--- src/rtl/decode_stage_if.sv ---
// Fetch-side and execute-side handshake bundle for decode_stage.
// The decode stage uses the slave modport; the fetch/execute environment uses master.
interface decode_stage_if #(
  parameter int XLEN = 32,
  parameter int AW   = 5
);
  logic            if_valid;
  logic            if_ready;
  logic [31:0]     if_instr;
  logic [XLEN-1:0] if_pc;

  logic            ex_valid;
  logic            ex_ready;
  logic [XLEN-1:0] ex_pc;
  logic [31:0]     ex_instr;
  logic [XLEN-1:0] ex_rs1_data;
  logic [XLEN-1:0] ex_rs2_data;
  logic [XLEN-1:0] ex_imm;
  logic [AW-1:0]   ex_rd_addr;
  logic            ex_is_load;
  logic            ex_illegal;

  modport slave (
    input  if_valid, if_instr, if_pc, ex_ready,
    output if_ready, ex_valid, ex_pc, ex_instr, ex_rs1_data, ex_rs2_data,
           ex_imm, ex_rd_addr, ex_is_load, ex_illegal
  );

  modport master (
    output if_valid, if_instr, if_pc, ex_ready,
    input  if_ready, ex_valid, ex_pc, ex_instr, ex_rs1_data, ex_rs2_data,
           ex_imm, ex_rd_addr, ex_is_load, ex_illegal
  );
endinterface

--- src/rtl/decode_stage.sv ---
// RV32I decode stage: ID slot, register-file read, immediate decode, load-use bubble, flush.
// Define WB_BYPASS_EN to let same-cycle writeback data override register-file read data.
module decode_stage #(
  parameter int          XLEN      = 32,
  parameter int          AW        = 5,
  parameter logic [31:0] NOP_INSTR = 32'h0000_0013
) (
  input  logic            clk,
  input  logic            reset,
  input  logic            flush,
  decode_stage_if.slave   bus,
  output logic            rf_rd_en1,
  output logic            rf_rd_en2,
  output logic [AW-1:0]   rf_rd_addr1,
  output logic [AW-1:0]   rf_rd_addr2,
  input  logic [XLEN-1:0] rf_rd_data1,
  input  logic [XLEN-1:0] rf_rd_data2,
  input  logic            wb_wr_en,
  input  logic [AW-1:0]   wb_wr_addr,
  input  logic [XLEN-1:0] wb_wr_data
);

  localparam logic [6:0] OP_LUI    = 7'b0110111;
  localparam logic [6:0] OP_AUIPC  = 7'b0010111;
  localparam logic [6:0] OP_JAL    = 7'b1101111;
  localparam logic [6:0] OP_JALR   = 7'b1100111;
  localparam logic [6:0] OP_BRANCH = 7'b1100011;
  localparam logic [6:0] OP_LOAD   = 7'b0000011;
  localparam logic [6:0] OP_STORE  = 7'b0100011;
  localparam logic [6:0] OP_IMM    = 7'b0010011;
  localparam logic [6:0] OP_OP     = 7'b0110011;
  localparam logic [6:0] OP_MISC   = 7'b0001111;
  localparam logic [6:0] OP_SYSTEM = 7'b1110011;

  typedef enum logic [2:0] {IMM_NONE, IMM_I, IMM_S, IMM_B, IMM_U, IMM_J} imm_fmt_e;

  typedef struct packed {
    logic            valid;
    logic [XLEN-1:0] pc;
    logic [31:0]     instr;
    logic [XLEN-1:0] rs1_data;
    logic [XLEN-1:0] rs2_data;
    logic [XLEN-1:0] imm;
    logic [AW-1:0]   rd;
    logic            is_load;
    logic            illegal;
  } ex_slot_t;

  localparam ex_slot_t EX_BUBBLE = '{valid: 1'b0, pc: '0, instr: NOP_INSTR,
                                     rs1_data: '0, rs2_data: '0, imm: '0,
                                     rd: '0, is_load: 1'b0, illegal: 1'b0};

  logic            id_valid;
  logic [31:0]     id_instr;
  logic [XLEN-1:0] id_pc;
  ex_slot_t        ex_q;
  ex_slot_t        ex_d;

  logic [6:0]      opcode;
  logic [AW-1:0]   rs1, rs2, rd;
  logic            legal, uses_rs1, uses_rs2, is_load, no_wb;
  imm_fmt_e        imm_fmt;
  logic [31:12]    sign;
  logic [31:0]     imm32;
  logic [XLEN-1:0] op1, op2;
  logic            hazard, ex_free, id_adv, if_ready, accept;

  assign opcode = id_instr[6:0];
  assign rs1    = AW'(id_instr[19:15]);
  assign rs2    = AW'(id_instr[24:20]);
  assign rd     = AW'(id_instr[11:7]);
  assign sign   = {20{id_instr[31]}};

  // NOTE: every always_comb output gets a default before the case, so no path can infer a latch.
  always_comb begin
    legal    = 1'b1;
    uses_rs1 = 1'b1;
    uses_rs2 = 1'b0;
    imm_fmt  = IMM_NONE;
    case (opcode)
      OP_LUI, OP_AUIPC: begin uses_rs1 = 1'b0; imm_fmt = IMM_U; end
      OP_JAL:           begin uses_rs1 = 1'b0; imm_fmt = IMM_J; end
      OP_JALR, OP_LOAD, OP_IMM: imm_fmt = IMM_I;
      OP_BRANCH:        begin uses_rs2 = 1'b1; imm_fmt = IMM_B; end
      OP_STORE:         begin uses_rs2 = 1'b1; imm_fmt = IMM_S; end
      OP_OP:            uses_rs2 = 1'b1;
      OP_MISC, OP_SYSTEM: ;
      default:          legal = 1'b0;
    endcase
  end

  assign is_load = (opcode == OP_LOAD);
  assign no_wb   = (opcode == OP_BRANCH) || (opcode == OP_STORE) || !legal;

  always_comb begin
    imm32 = '0;
    case (imm_fmt)
      IMM_I: imm32 = {sign[31:12], id_instr[31:20]};
      IMM_S: imm32 = {sign[31:12], id_instr[31:25], id_instr[11:7]};
      IMM_B: imm32 = {sign[31:13], id_instr[31], id_instr[7], id_instr[30:25],
                      id_instr[11:8], 1'b0};
      IMM_U: imm32 = {id_instr[31:12], 12'b0};
      IMM_J: imm32 = {sign[31:21], id_instr[31], id_instr[19:12], id_instr[20],
                      id_instr[30:21], 1'b0};
      default: imm32 = '0;
    endcase
  end

  // x0 always reads as zero, whatever the register file returns.
  always_comb begin
`ifdef WB_BYPASS_EN
    op1 = (wb_wr_en && wb_wr_addr != '0 && wb_wr_addr == rs1) ? wb_wr_data : rf_rd_data1;
    op2 = (wb_wr_en && wb_wr_addr != '0 && wb_wr_addr == rs2) ? wb_wr_data : rf_rd_data2;
`else
    op1 = rf_rd_data1;
    op2 = rf_rd_data2;
`endif
    if (rs1 == '0) op1 = '0;
    if (rs2 == '0) op2 = '0;
  end

`ifndef WB_BYPASS_EN
  logic unused_wb;
  assign unused_wb = ^{wb_wr_en, wb_wr_addr, wb_wr_data};
`endif

  assign rf_rd_en1   = id_valid && uses_rs1;
  assign rf_rd_en2   = id_valid && uses_rs2;
  assign rf_rd_addr1 = rs1;
  assign rf_rd_addr2 = rs2;

  // A load in EX whose result the ID instruction needs holds ID for one cycle.
  assign hazard  = ex_q.valid && ex_q.is_load && (ex_q.rd != '0) &&
                   ((uses_rs1 && rs1 == ex_q.rd) || (uses_rs2 && rs2 == ex_q.rd));
  assign ex_free = !ex_q.valid || bus.ex_ready;
  assign id_adv  = id_valid && !hazard && ex_free;
  assign if_ready = !flush && (!id_valid || id_adv);
  assign accept   = bus.if_valid && if_ready;

  always_comb begin
    ex_d          = EX_BUBBLE;
    ex_d.valid    = 1'b1;
    ex_d.pc       = id_pc;
    ex_d.instr    = id_instr;
    ex_d.rs1_data = op1;
    ex_d.rs2_data = op2;
    ex_d.imm      = XLEN'($signed(imm32));
    ex_d.rd       = no_wb ? '0 : rd;
    ex_d.is_load  = is_load;
    ex_d.illegal  = !legal;
  end

  // NOTE: state registers use non-blocking assignments so every slot samples pre-edge values.
  always_ff @(posedge clk or posedge reset) begin
    if (reset) begin
      id_valid <= 1'b0;
      id_instr <= NOP_INSTR;
      id_pc    <= '0;
      ex_q     <= EX_BUBBLE;
    end else if (flush) begin
      id_valid <= 1'b0;
      ex_q     <= EX_BUBBLE;
    end else begin
      if (accept) begin
        id_valid <= 1'b1;
        id_instr <= bus.if_instr;
        id_pc    <= bus.if_pc;
      end else if (id_adv) begin
        id_valid <= 1'b0;
      end
      if (ex_free) ex_q <= id_adv ? ex_d : EX_BUBBLE;
    end
  end

  assign bus.if_ready    = if_ready;
  assign bus.ex_valid    = ex_q.valid;
  assign bus.ex_pc       = ex_q.pc;
  assign bus.ex_instr    = ex_q.instr;
  assign bus.ex_rs1_data = ex_q.rs1_data;
  assign bus.ex_rs2_data = ex_q.rs2_data;
  assign bus.ex_imm      = ex_q.imm;
  assign bus.ex_rd_addr  = ex_q.rd;
  assign bus.ex_is_load  = ex_q.is_load;
  assign bus.ex_illegal  = ex_q.illegal;

endmodule
--- src/flat_wrapper.sv ---
// flat-port wrapper written by rule: the top's interface ports become plain ports
module decode_stage_flat 
#(
  parameter int          XLEN      = 32,
  parameter int          AW        = 5,
  parameter logic [31:0] NOP_INSTR = 32'h0000_0013
)
  (clk, reset, flush, rf_rd_en1, rf_rd_en2, rf_rd_addr1, rf_rd_addr2, rf_rd_data1, rf_rd_data2, wb_wr_en, wb_wr_addr, wb_wr_data, bus_if_valid, bus_if_instr, bus_if_pc, bus_ex_ready, bus_if_ready, bus_ex_valid, bus_ex_pc, bus_ex_instr, bus_ex_rs1_data, bus_ex_rs2_data, bus_ex_imm, bus_ex_rd_addr, bus_ex_is_load, bus_ex_illegal);
  decode_stage_if #(.XLEN(XLEN), .AW(AW)) bus_i ();
  input  logic clk;
  input  logic reset;
  input  logic flush;
  output logic rf_rd_en1;
  output logic rf_rd_en2;
  output logic [AW-1:0] rf_rd_addr1;
  output logic [AW-1:0] rf_rd_addr2;
  input  logic [XLEN-1:0] rf_rd_data1;
  input  logic [XLEN-1:0] rf_rd_data2;
  input  logic wb_wr_en;
  input  logic [AW-1:0] wb_wr_addr;
  input  logic [XLEN-1:0] wb_wr_data;
  input wire logic [$bits(bus_i.if_valid)-1:0] bus_if_valid;
  input wire logic [$bits(bus_i.if_instr)-1:0] bus_if_instr;
  input wire logic [$bits(bus_i.if_pc)-1:0] bus_if_pc;
  input wire logic [$bits(bus_i.ex_ready)-1:0] bus_ex_ready;
  output wire logic [$bits(bus_i.if_ready)-1:0] bus_if_ready;
  output wire logic [$bits(bus_i.ex_valid)-1:0] bus_ex_valid;
  output wire logic [$bits(bus_i.ex_pc)-1:0] bus_ex_pc;
  output wire logic [$bits(bus_i.ex_instr)-1:0] bus_ex_instr;
  output wire logic [$bits(bus_i.ex_rs1_data)-1:0] bus_ex_rs1_data;
  output wire logic [$bits(bus_i.ex_rs2_data)-1:0] bus_ex_rs2_data;
  output wire logic [$bits(bus_i.ex_imm)-1:0] bus_ex_imm;
  output wire logic [$bits(bus_i.ex_rd_addr)-1:0] bus_ex_rd_addr;
  output wire logic [$bits(bus_i.ex_is_load)-1:0] bus_ex_is_load;
  output wire logic [$bits(bus_i.ex_illegal)-1:0] bus_ex_illegal;
  assign bus_i.if_valid = bus_if_valid;
  assign bus_i.if_instr = bus_if_instr;
  assign bus_i.if_pc = bus_if_pc;
  assign bus_i.ex_ready = bus_ex_ready;
  assign bus_if_ready = bus_i.if_ready;
  assign bus_ex_valid = bus_i.ex_valid;
  assign bus_ex_pc = bus_i.ex_pc;
  assign bus_ex_instr = bus_i.ex_instr;
  assign bus_ex_rs1_data = bus_i.ex_rs1_data;
  assign bus_ex_rs2_data = bus_i.ex_rs2_data;
  assign bus_ex_imm = bus_i.ex_imm;
  assign bus_ex_rd_addr = bus_i.ex_rd_addr;
  assign bus_ex_is_load = bus_i.ex_is_load;
  assign bus_ex_illegal = bus_i.ex_illegal;
  decode_stage #(.XLEN(XLEN), .AW(AW), .NOP_INSTR(NOP_INSTR)) u_core (.clk(clk), .reset(reset), .flush(flush), .bus(bus_i), .rf_rd_en1(rf_rd_en1), .rf_rd_en2(rf_rd_en2), .rf_rd_addr1(rf_rd_addr1), .rf_rd_addr2(rf_rd_addr2), .rf_rd_data1(rf_rd_data1), .rf_rd_data2(rf_rd_data2), .wb_wr_en(wb_wr_en), .wb_wr_addr(wb_wr_addr), .wb_wr_data(wb_wr_data));
endmodule
--- config.mk ---
export PLATFORM = ihp-sg13g2
export DESIGN_NAME = decode_stage_flat
export DESIGN_NICKNAME = d
export VERILOG_FILES = /design/src/rtl/decode_stage_if.sv /design/src/rtl/decode_stage.sv /design/src/flat_wrapper.sv
export SDC_FILE = /design/constraint.sdc
export NUM_CORES = 1
export LEC_CHECK = 0
export BUFFER_PORTS_ARGS = -buffer_cell sg13g2_buf_1
export CAP_MARGIN = 40
export CORE_UTILIZATION = 46
export DETAILED_ROUTE_END_ITERATION = 16
export PLACE_DENSITY = 0.77
export SETUP_SLACK_MARGIN = 0.5
export SLEW_MARGIN = 20
export SYNTH_ARGS = -nofsm -noshare
export SYNTH_HDL_FRONTEND = slang
export SYNTH_SLANG_ARGS = --single-unit
--- constraint.sdc ---
create_clock -name clk -period 5.1 [get_ports clk]
set_clock_uncertainty 0.15 [all_clocks]
set_input_delay 1.02 -clock clk [delete_from_list [all_inputs] [get_ports clk]]
set_output_delay 1.02 -clock clk [all_outputs]
set_load 0.005 [all_outputs]
; Word level (Yosys, flattened, before mapping)
; Index checks and enable logic that the tools add are counted.
[word_totals]
reg_bits = 233
input_bits = 171
output_inout_bits = 181
wordCells = 77
[classes]
eq_ne = 18
muxes = 14
bitwise_logic = 1
reduce_logical = 32
[op_table]
columns = op, n
row1 = 168-bit 2-to-1 mux, 3
row2 = 32-bit one-hot mux with 5 select lines, 1
row3 = 32-bit 2-to-1 mux, 2
row4 = 7-bit == test (second input constant), 4
row5 = 7-bit by 6-bit == test with 1-bit output (second input constant), 3
row6 = 3-bit one-hot mux with 5 select lines, 1
row7 = 7-bit by 5-bit == test with 1-bit output (second input constant), 2
row8 = 1-bit logical AND, 11
row9 = 11-bit OR reduction, 1
row10 = 5-bit == test, 2
row11 = 5-bit logical NOT, 2
row12 = 3-bit OR reduction, 3
row13 = 7-bit by 2-bit == test with 1-bit output (second input constant), 1
row14 = 7-bit by 4-bit == test with 1-bit output (second input constant), 1
row15 = 3-bit by 2-bit == test with 1-bit output (second input constant), 2
row16 = 3-bit == test (second input constant), 2
row17 = 1-bit 2-to-1 mux, 6
row18 = 1-bit logical NOT, 5
row19 = 1-bit logical OR, 5
row20 = 5-bit 2-to-1 mux, 1
row21 = 5-bit nonzero test, 1
row22 = 3-bit by 1-bit == test with 1-bit output (second input constant), 1
row23 = 3-bit nonzero test, 1
row24 = 2-bit AND reduction, 1
row25 = other kinds (3), 3

; Depth between registers and ports, before layout
; Gate-level depths: netlist of the first run.
[depth]
ltp_word = 14
mapped_depth = 10

; Least setup slack after synthesis of the first run
; Ideal clock, no wire load.
[synth_path]
kind = input -> output
startpoint = input port bus_ex_ready
endpoint = output port bus_if_ready
t_arrival_ps = 1378
path_slack_ps = 2552
cell_stages = 4
n_path_buf = 0
path_cell_list = inv_1 a221oi_1 nor2_1 nor2_1
[synth_between]
elab_chain_cells = 4
[synth_rtl]
columns = item, line
row1 = start: declaration, flat_wrapper.sv:25  ; input wire logic [$bits(bus_i.ex_ready)-1:0] bus_ex_ready;
row2 = 1-bit logical OR, decode_stage.sv:135  ; assign ex_free = !ex_q.valid || bus.ex_ready;
row3 = 1-bit logical AND, decode_stage.sv:136  ; assign id_adv = id_valid && !hazard && ex_free;
row4 = 1-bit logical OR, decode_stage.sv:137  ; assign if_ready = !flush && (!id_valid || id_adv);
row5 = 1-bit logical AND, decode_stage.sv:137
row6 = end: declaration, flat_wrapper.sv:26  ; output wire logic [$bits(bus_i.if_ready)-1:0] bus_if_ready;
; Every way passes these cells.

; Worst setup path after layout of the first run
[layout_path]
startpoint = input port bus_ex_ready
endpoint = register u_core.ex_q (netlist bit u_core.bus.ex_pc[11])
[layout_between]
elab_chain_cells = 5
elab_cells_between_ends = 6
cone_classes = 3 x mux / 3 x reduce/logical
[layout_rtl]
columns = item, line
row1 = 1-bit logical OR *, decode_stage.sv:135
row2 = 1-bit logical AND, decode_stage.sv:136
row3 = 168-bit 2-to-1 mux (2 in series), decode_stage.sv:171  ; if (ex_free) ex_q <= id_adv ? ex_d : EX_BUBBLE;
row4 = 168-bit 2-to-1 mux, decode_stage.sv:160  ; end else if (flush) begin
row5 = end signal: assignment, decode_stage.sv:171
row6 = end: declaration, decode_stage.sv:56  ; ex_slot_t ex_q;
; Every way passes the cells marked *; elsewhere a longest branch is shown, timed or not. The select of a mux whose other input is x is not followed.
; A chain may end at the register's enable or synchronous reset.

==> results.md, run 1 <==
- The signal on the critical path passes through buf_1, inv_1, nand2_1, nand3_1, a221oi_1, buf_1, buf_1, buf_1, buf_1, buf_1, a22oi_1, inv_1.
- The finished cells cover around 22000 um2.
- The worst register-to-register path has a setup slack of around 2300 ps.
- The category of the worst setup path capture point is a flip-flop.
- The pre-CTS setup slack is 1850 ps.
- The number of clock buffers inserted by TritonCTS is 39.
- The filler cells instantiated in the layout total roughly 1900.
- The tap cell count is 0.
- The post-cts gate resize count is 0.
- TritonCTS built the clock tree.
- The clock period minus worst slack is between 2000 and 3000 ps.
- For the pin with the worst max-slew slack, the measured transition is between 700 and 800 ps.
- The total core area is about 38000 um2.
- The library cell with the largest summed area after synthesis is dfrbpq_1.
- In this run the worst path has a maximum fanout of 8.
- For this configuration, the core starts out at a cell density of about 47%.
- The max-fanout violation count was 0.
- The class of the most critical setup path is in2reg.
- Synthesis instantiated 34 different standard cells from the library.
- The cell area after placement is 20000 um2.
- The via density per instance is around 6.0.
- The pin count of the biggest net entering global routing is 9.
- The worst path meets setup with roughly 2100 ps of slack.
- After detailed routing, the number of remaining DRC violations is 0.
- The area added between synthesis and finish is 21.0%.
- Along the worst hold path, the cell count comes to 2.
- The net total in the final layout is 1398.
- The portion of synthesized cell area occupied by the leading cell type is between 60% and 70%.
- Before antenna repair, the detailed router went through 4 iterations.
- For this run, the number of Yosys warnings is 1.
- In this run the count of I/O pins placed on the die edge is between 300 and 400.
- Sequential cells were found to cover between 60% and 70% of the synthesized design area.
- The die is 233 um wide.
- The flow ran to the end, and the final reports show no timing, DRC or antenna violations.
- Setup violations remaining at the end of the flow were counted as 0.
- Across all layers, the routed design uses 7383 vias.
- The worst register-to-register path ends at u_core.id_pc[6].
- The final-report hold violation count was 0.
- The average size of a mapped cell is around 21 um2.
- The number of global-route vias before repair is around 7700.
- After synthesis the netlist holds a flip-flop and latch count of around 230.
- The final worst hold slack is 129 ps.
- The number of buffers added to fix hold violations after cts is 0.
- The number of cell rows is 51.
- Synthesis produced ~840 cells.
- STA classifies the critical path startpoint as an input port.
- The largest incremental delay on the critical path is 330 ps.
- The worst path arrival time is between 2000 and 3000 ps.
- Dividing the detail-routed wire length by the instance count gives 32.0 um.
- The total overflow left after global routing is 0.
- The reg-to-reg startpoint is u_core.id_instr[0].
- The overall track demand over capacity in global routing is a little under a tenth.
- The cell sitting at the root of the clock tree is a buf_8.
- The maximum level of the CTS H-tree is 3.
- The largest buffer count on any clock path is 3.
- The number of setup buffers added after CTS is 0.
- The repair_antennas step left the layout with diodes totalling 0.
- The number of input and output port buffers inserted is between 300 and 400.
- The static leakage is about 1200 nW.
- The die is about 230 um tall.
- The number of buffers and inverters on the critical path is 8.
- The most frequently used flop master after synthesis is dfrbpq_1.
- In this design, the critical path's most frequently occurring cell is buf_1.
- For the worst setup path, the data required time is about 5100 ps.
- The initial antenna violation count is 0.
- The gate family responsible for the most delay along the worst path is buffers and inverters.
- The worst min-delay path category is reg2reg.
- The clock-pin slew on the worst setup and hold paths is roughly 20 ps.
- The worst hold path begins at u_core.bus.ex_imm[26].
- The post-synthesis net count is about 1000.
- For hold timing, the worst endpoint is u_core.bus.ex_imm[26].
- The worst register-to-register path has a depth of 9.
- The die covers about 54000 um2.
- The clock latency at the later pin of the worst-skew pair is just under 300 ps.
- Sorting the synthesized cells by how often they occur yields dfrbpq_1 (233), and2_1 (78), inv_1 (77), a21o_1 (76), a22oi_1 (75).
- The relative slew slack is 71.7%.
- The max-cap violation count is 0.
- Power spread over the standard cell area amounts to 208 nW/um2.
- Once detail routing completed, the nets flagged for antenna violations numbered 0.
- The first global-routing pass estimated roughly 59000 um of wire.
- By area the synthesized netlist is led by dfrbpq_1 (63%), mux2_1 (6.1%), a21o_1 (5.4%), a22oi_1 (4.5%), and2_1 (3.9%).
- The sum of negative setup slack is 0 ps.
- The clock sink count is about 230.
- The count of pins over their slew limit was 0.
- Setup repair after global routing left no endpoint under its margin.
- The post-detailed-placement half-perimeter wirelength is around 31000 um.
- The last weighted congestion value of the routability-driven placer is 0.562.
- The slowest cell on the critical path is a221oi_1.
- The highest clock rate is between 0.3 and 0.4 GHz.
- The share of layout cells above drive strength 1 is about 4.2%.
- In this run the cell area of the synthesized design comes to approximately 18000 um2.
- Of the available clock period, the critical path in the final layout requires around 58%.
- The number of DRC violations after detailed-routing iteration 0 is 385.
- In the post-synthesis netlist, the cell with the most instances is dfrbpq_1.
- Across the VDD grid, the largest voltage drop is about 2.3 mV.
- The final layout contains routed wiring with a total length of ~39000 um.
==> layout make-up <==
cell class | instances | area (um2) | share of cell area [%]
Sequential cell | 233 | 11400 | 52.4
Clock buffer | 42 | 1710 | 7.85
Multi-Input combinational cell | 457 | 5170 | 23.8
Inverter | 77 | 421 | 1.93
Timing Repair Buffer | 419 | 3040 | 14.0
Clock inverter | 1 | 5.44 | 0.0250
==> metrics by stage <==
| stage | utilization, % | cells | power [W] |
|---|---|---|---|
| 2_1_floorplan | - | 841 | 0.00286 |
| 3_3_place_gp | 52.7 | 1186 | 0.00293 |
| 3_5_place_dp | 52.7 | 1186 | 0.00294 |
| 4_1_cts | 57.2 | 1229 | 0.00454 |
| 5_1_grt | 57.2 | 1229 | 0.00464 |
| 6_report | 57.2 | 1229 | 0.00452 |
==> report_power, final <==
part	switching, W	internal (W)
combinational	0.000132	0.000119
clock	0.000531	0.00107
sequential	0.0000645	0.00261
total	0.000727	0.00380
==> metal layers <==
| layer | routed length, um | share of wire (%) | track usage [%] | vias up |
|---|---|---|---|---|
| Metal1 | - | - | - | 3808 |
| Metal2 | 20000 | 51 | 22.8 | 3481 |
| Metal3 | 18700 | 48 | 15.6 | 94 |
| Metal4 | 590 | 1.5 | 0.112 | 0 |
| Metal5 | 0 | 0 | 0 | - |
==> registers in the layout, summed over array words and instances (netlist names) <==
signal,flops
u_core.bus.ex_valid,1
u_core.id_pc,32
u_core.bus.ex_rs1_data,32
u_core.bus.ex_is_load,1
u_core.bus.ex_rd_addr,5
u_core.bus.ex_instr,32
u_core.bus.ex_imm,32
u_core.id_instr,32
u_core.bus.ex_illegal,1
u_core.id_valid,1
u_core.bus.ex_rs2_data,32
u_core.bus.ex_pc,32
==> worst max-delay path by stage <==
stage	startpoint	to	slack (ps)	cells past startpoint
final	bus_ex_ready	u_core.bus.ex_pc[11]	2140	12
after global routing	u_core.id_instr[0]	u_core.id_pc[8]	1900	9
after CTS	u_core.id_instr[0]	u_core.id_pc[6]	2140	9
after detailed placement	bus_ex_ready	u_core.bus.ex_pc[6]	1850	12
after global placement	bus_ex_ready	u_core.bus.ex_pc[12]	1880	12
after floorplan	reset	u_core.bus.ex_illegal	1730	1
==> worst reg2reg max path, delay by kind of cell, from the launching register on <==
family	cells	stage delay (ps)
buffers and inverters	3	770
DFF	1	190
muxes	1	230
and+or+nand+nor	3	680
AOI/OAI and AO/OA	2	710
==> logic make-up (layout without fill, tap and decap cells) <==
kind of cell	Yosys count	count (layout)	synth area share (%)
buf+inv	151	539	7.76
mux	64	64	6.50
simple gates	175	175	8.58
compound gates	208	208	12.9
flops	233	233	63.5
xor+xnor	10	10	0.807
==> cell usage in the layout, fill, tap and decap left out, drive strengths merged, types with 10 or more instances in the layout <==
master	count
a21oi	18
and2	78
a22oi	75
o21ai	37
buf	461
nand2	46
nor3	10
inv	78
dfrbpq	233
nor2	12
mux2	64
a21o	76
No activity file was read; power rests on OpenSTA's default activity.
==> run 2, diff against run 1 <==
CORE_UTILIZATION = 51   (was 46)
PLACE_DENSITY = 0.81   (was 0.77)
clock period = 2.8 ns   (was 5.1 ns; I/O delays follow)
==> results.md, run 2 (same netlist as run 1, synthesis figures left out) <==
- The number of cell rows is 49.
- The max-fanout violation count is 0.
- The power density relative to cell area is ~380 nW/um2.
- Among cell families on the critical path, the largest total delay comes from compound AO/OA/AOI/OAI gates.
- CTS built an H-tree with a depth of 3.
- The sequential share of power is 58.9%.
- The net switching fraction of the power is between 10% and 20%.
- The number of buffers and inverters on the critical path is 1.
- TritonCTS built the clock tree.
- The post-route netlist has roughly 5.1% of its cells at a drive strength greater than 1.
- Of the total power, combinational logic draws under 10%.
- The clock drives between 200 and 250 sinks.
- The count of inserted antenna diode cells is 0.
- The number of global-route vias before repair came to approximately 8000.
- The largest incremental delay on the critical path is approximately 230 ps.
- The clock network is responsible for about a third of the overall power.
- In this run the standard cell core region covers 34700 um2.
- The number of vias in the routed layout is between 7000 and 8000.
- The final worst hold slack is 131 ps.
- The overall track demand over capacity in global routing is between 10% and 20%.
- The first TritonRoute pass finished after 5 iterations.
- Data arrives at the worst endpoint at roughly 1500 ps.
- The die is between 200 and 250 um wide.
- For this floorplan the total number of well-tap instances is 0.
- The global-route wire length before repair is 59000 um.
- The post-route DRC violation count is 0.
- The count of pins over their slew limit is 0.
- The setup slack of the critical path after layout is between 500 and 600 ps.
- Of all nets on the critical path, the largest fanout is 5.
- Counting tap cells, the placed design contains a total of 1202 instances.
- The worst min-delay path category is reg2reg.
- In this run the remaining antenna-violating nets after routing total 0.
- The required time reported for the critical path endpoint is 2090 ps.
- The vertical die dimension is 223 um.
- At the placement stage, the worst setup path has a slack of between 200 and 300 ps.
- The most common cell after layout, fill and taps aside is buf_1.
- The class of the most critical setup path is reg2out.
- The post-route non-filler standard cell count is 1248.
- The net total in the final layout is about 1400.
- The routed wire length is 39200 um.
- For this design the top-level I/O count stands at around 350.
- The analysis attributes to net switching a power of between 0.001 and 0.0015 W.
- The last weighted congestion value of the routability-driven placer is about 0.56.
- The static leakage is ~960 nW.
- The routed length per placed instance is roughly 31 um.
- The initial antenna violation count is 0.
- The library cells used most frequently in the layout, excluding fill and tap cells, are buf_1 (427), dfrbpq_1 (233), inv_1 (77), and2_1 (77), a21o_1 (76).
- The max-cap violation count is 0.
- The die footprint is between 40000 and 50000 um2.
- The relative slew slack is about four fifths.
- The final-report hold violation count is 0.
- The total grt overflow is 0.
- The cell internal power dissipation is ~0.0069 W.
- The highest clock rate is roughly 0.45 GHz.
- TritonCTS created 39 clock buffers.
- The worst path uses about four fifths of the clock period.
- The clock-pin slew on the worst setup and hold paths is about 20 ps.
- Counting stages on the worst path, the most repeated cell is nor2_1.
- For the finished layout, the period the worst path requires is 2240 ps.
- The run finished with clean final reports.
- The sum of negative setup slack is 0 ps.
- The via density per instance is between 5 and 6.
- The number of DRC violations after detailed-routing iteration 0 is just under 400.
- The root cell of the clock tree is buf_8.
- The clock latency at the later pin of the worst-skew pair is ~290 ps.
- No sink is reached through more buffers than the 3 on the longest clock path.
- Setup repair after global routing could not meet its margin everywhere.
- Entering global routing, the biggest net connects 9 pins.
- The post-detailed-placement half-perimeter wirelength is 31300 um.
- The area added between synthesis and finish is 22.0%.
- The signal on the critical path passes through or4_1, o21ai_1, a21oi_2, a221oi_1, nor2_1, nor2_1, buf_1.
- The slowest cell on the critical path is a221oi_1.
- The worst setup path is launched from a flip-flop.
- At the pin with the least slew margin, the transition time is 504 ps.
- In this run the tool buffered the top-level ports with 313 buffer cells.
- The worst setup path is captured at a primary output.
- Setup violations remaining at the end of the flow were counted as 0.
- For this configuration, the core starts out at a cell density of between 50 and 60%.
- The worst-case vdd ir drop is between 4 and 5 mV.
-- run 2: what timing repair did --
| item | 4_1_cts | 5_1_grt |
|---|---|---|
| gates resized for setup | 1 | 4 |
| hold buffers | 0 | 0 |
| endpoints found under the hold margin | 0 | 0 |
| setup endpoints to repair | 67 | 39 |
| setup buffers | 2 | 1 |
| pin swaps | 2 | 2 |
-- run 2: cell type report --
class / count / area (um2)
clock buffer: 42 / 1710
clock inverter: 1 / 5.44
fill: 1615 / 12700
inverter: 77 / 425
multi-input combinational: 457 / 5180
sequential: 233 / 11400
timing repair buffer: 438 / 3210
-- run 2: worst min-delay path: cells and delay by family (launching register included) --
kind	cells	cell delay (ps)
DFF	1	170
and+or+nand+nor	1	40
AOI/OAI and AO/OA	1	40
-- run 2: power by group through the flow --
stage	clock [W]	combinational (W)	sequential [W]
after floorplan	0	0.000333	0.00486
after detailed placement	0	0.000474	0.00489
final	0.00291	0.000477	0.00486
after global placement	0	0.000461	0.00489
after CTS	0.00293	0.000478	0.00486
after global routing	0.00305	0.000529	0.00488
-- run 2: worst paths after layout --
check,start,endpoint,slack [ps],depth (start not counted)
max in group asynchronous,reset,u_core.bus.ex_rs1_data[19],1350,5
max,u_core.bus.ex_rd_addr[2],bus_if_ready,560,7
min,u_core.bus.ex_imm[23],u_core.bus.ex_imm[23],130,2
min in group asynchronous,reset,u_core.id_instr[11],370,2
min reg2reg,u_core.bus.ex_imm[23],u_core.bus.ex_imm[23],130,2
max reg2reg,u_core.bus.ex_rd_addr[2],u_core.bus.ex_pc[11],640,10
-- run 2: metal layers --
layer	track usage [%]	vias to the layer above	routed length (um)
Metal1	-	3848	-
Metal2	24.8	3509	19700
Metal3	17.0	120	18700
Metal4	0.248	0	767
Metal5	0	-	0
-- run 2: metrics by stage --
stage                     util, %  power [W]  cell area, um2
final                        63.3    0.00825           21900
after CTS                    63.2    0.00827           21900
after global routing         63.3    0.00846           21900
after global placement       58.2    0.00535           20200
after floorplan                 -    0.00519           18000
after detailed placement     58.2    0.00537           20200
==> run 3, diff against run 2 <==
CORE_UTILIZATION = 46   (was 51)
PLACE_DENSITY = 0.77   (was 0.81)
clock period = 1.9 ns   (was 2.8 ns; I/O delays follow)
==> results.md, run 3 (same netlist as run 1, synthesis figures left out) <==
- The placed instances occupy a cell area of between 20000 and 25000 um2.
- The total grt overflow is 0.
- The count of pins over their slew limit came to 0.
- The combined area of the multi-input logic cells is around 5200 um2.
- The top cell types in the final layout, fill and taps aside, are buf_1 (427), dfrbpq_1 (225), inv_1 (77).
- Along the worst hold path, the cell count comes to 2.
- In the post-route analysis, the smallest setup slack over all paths is -201 ps.
- The net count of the finished layout is ~1500.
- The power density relative to cell area is a little over 500 nW/um2.
- Across all register-to-register paths, the minimum setup slack is -200 ps.
- The final reports fail on negative setup slack.
- After detailed routing, the total wire length is about 43000 um.
- The Metal2 routing resource usage after global routing is between 20% and 30%.
- In this run the horizontal extent of the chip is about 230 um.
- Hold repair after CTS inserted 0 buffers.
- The critical path contains buffers and inverters numbering 13 combined.
- The number of nets with antenna violations after routing is 0.
- STA classifies the critical path endpoint as a flip-flop.
- The area growth from synthesis to layout is 34.9%.
- The largest buffer count on any clock path is 3.
- The depth of the most critical reg-to-reg path is 19.
- The vertical die dimension is 233 um.
- The repair_antennas step left the layout with diodes totalling 0.
- Derived from the worst setup path, the maximum achievable clock frequency is 0.476 GHz.
- The detailed router finished its first iteration with 497 violations.
- The worst-case vdd ir drop is ~11 mV.
- Of the cells placed in the final design, the portion with a size suffix greater than 1 is a little over an eighth.
- Data on the critical path is required at its endpoint by 1920 ps.
- The layer carrying the most global-route usage is Metal2.
- With fillers left out, the area of the finished cells amounts to about 24000 um2.
- Setup violations remaining at the end of the flow were counted as 2.
- The worst pin sits at a relative slew slack of roughly 83%.
- The post-route non-filler standard cell count is about 1300.
- STA puts the critical path data arrival time at ~2100 ps.
- The clock period minus worst slack is between 2000 and 2500 ps.
- Dividing the final minimum period by the clock period gives 111%.
- The endpoint of the worst register-to-register path is u_core.id_valid.
- The reg-to-reg startpoint is u_core.bus.ex_rd_addr[2].
- In this run the standard cell core region covers 38000 um2.
- The largest single stage delay on the critical path is roughly 210 ps.
- Traced cell by cell, the critical path runs through or4_1, o21ai_1, buf_2, a21oi_2, a221oi_1, buf_2, buf_1, buf_1, buf_1, buf_1, buf_1, buf_1, buf_1, buf_1, buf_1, buf_1, buf_1, o21ai_1, and2_1.
- The destination of the worst hold path is u_core.id_instr[15].
- During tapcell insertion the tool placed 0 well taps.
- The gate family responsible for the most delay along the worst path is buffers and inverters.
- The worst-path maximum fanout is 4.
- The flow ran to the end, but the final reports show violations.
- After detailed routing, the number of remaining DRC violations is 0.
- The clock net in this run drives a total of roughly 230 sinks.
- The number of global-route vias before repair was 8251.
- Summing internal, switching and leakage power gives roughly 0.012 W.
- The placed instance count is between 1000 and 1500.
- The clock tree from TritonCTS is done.
- The number of cell rows is 51.
- Setup repair after global routing could not meet its margin everywhere.
- The critical path is of the reg2reg type.
- For the pin with the worst max-slew slack, the measured transition is 432 ps.
- The slowest cell on the critical path is or4_1.
- The maximum level of the CTS H-tree is 3.
- The worst hold path startpoint is bus_if_instr[15].
- In the global route stage, Metal4 resource usage came out at less than 1%.
- The pin count of the biggest net entering global routing is 9.
- The final worst hold slack is 127 ps.
- Summed over all nets, the half-perimeter wirelength after detailed placement is ~33000 um.
- For this run, global-route usage on Metal3 was measured as 15.7%.
- The type of element launching the critical path is a flip-flop.
- The effective utilization at floorplan is 47.3%.
- Clock-pin slew was measured on the worst setup and hold paths at roughly 30 ps.
- The clock latency at the later pin of the worst-skew pair is ~290 ps.
- The filler cell count in the final layout is between 1500 and 2000.
- The number of clock buffers inserted by TritonCTS is 39.
- CTS placed an instance of buf_8 at the clock tree root.
- The via density per instance is a little over 6.
- For this design the top-level I/O count stands at 352.
- The number of input and output port buffers inserted is 313.
- Across every metal layer, demand over resource in global routing totals roughly 10%.
- The floorplan step defined a die boundary enclosing 54200 um2.
- The most common cell after layout, fill and taps aside is buf_1.
- The final-report hold violation count was 0.
- Summing all flip-flop and latch instances after layout gives around 11000 um2.
- The global-route wire length before repair is ~63000 um.
- The initial antenna violation count is 0.
- Before antenna repair, the detailed router went through 5 iterations.
- The final route contains about 8000 vias.
- The routed length per placed instance is approximately 32 um.
- The worst min-delay path category is in2reg.
- The most repeated library cell on the critical path is buf_1.
- The last weighted congestion value of the routability-driven placer is roughly 0.56.
- The max-fanout violation count is 0.
- Summed over all cells, the static leakage comes to around 1100 nW.
- The max-cap violation count is 0.
## run 3: cell count changes in the layout (fill, tap and decap cells not counted), moves of 4 or more
cell / change
buf_8: +34
buf_16: +25
buf_2: +24
nand2_1: -10
nand2_2: +10
dfrbpq_1: -8
dfrbpq_2: +8
buf_4: +4
## run 3: cell type report
cell class | instances | share of cell area (%)
Inverter | 77 | 1.78
Timing Repair Buffer | 525 | 22.4
Clock buffer | 42 | 7.05
Sequential cell | 233 | 47.1
Multi-Input combinational cell | 457 | 21.6
Clock inverter | 1 | 0.0224
## run 3: worst reg2reg max path, stage delays in order (launching register included)
cell and delay, ps:
dfrbpq_2 190, or4_1 210, o21ai_1 120, buf_2 120
a21oi_2 40, a221oi_1 180, buf_2 130, buf_1 60
buf_1 60, buf_1 70, buf_1 70, buf_1 70
buf_1 70, buf_1 60, buf_1 60, buf_1 70
buf_1 70, buf_1 70, o21ai_1 60, and2_1 80
## run 3: repair_timing
action,4_1_cts,5_1_grt
setup buffers,42,24
pin swaps,16,76
endpoints found under the setup margin,236,238
gates resized for setup,134,52
## run 3: report_power, final
part | internal, W | switching (W)
Sequential | 0.00701 | 0.000150
Combinational | 0.000500 | 0.000446
Clock | 0.00287 | 0.00144
Total | 0.0104 | 0.00204
## run 3: worst max path at each step
stage / startpoint / endpoint / slack [ps] / cells past startpoint
finish: u_core.bus.ex_rd_addr[2] / u_core.id_valid / -200 / 19
global route: u_core.bus.ex_rd_addr[2] / u_core.id_valid / -360 / 19
CTS: u_core.bus.ex_rd_addr[3] / bus_if_ready / -130 / 9
detailed placement: bus_ex_ready / u_core.bus.ex_rs2_data[14] / -30 / 9
global placement: u_core.bus.ex_rd_addr[2] / u_core.bus.ex_rs2_data[14] / 50 / 8
floorplan: u_core.bus.ex_rd_addr[2] / u_core.bus.ex_rs1_data[10] / 320 / 9
## run 3: stage by stage
step                setup TNS [ps]  utilization [%]  setup WS, ps
global route                 -1290             63.8          -365
global placement                 0             53.8          48.2
CTS                           -250             62.3          -127
floorplan                        0                -           317
detailed placement            -183             53.8         -28.7
finish                        -346             63.8          -201
## run 3: routing by layer
metal   wire [um]  vias up
Metal4       1610        0
Metal5          0        -
Metal2      23200     3852
Metal3      18500      211
Metal1          -     4027
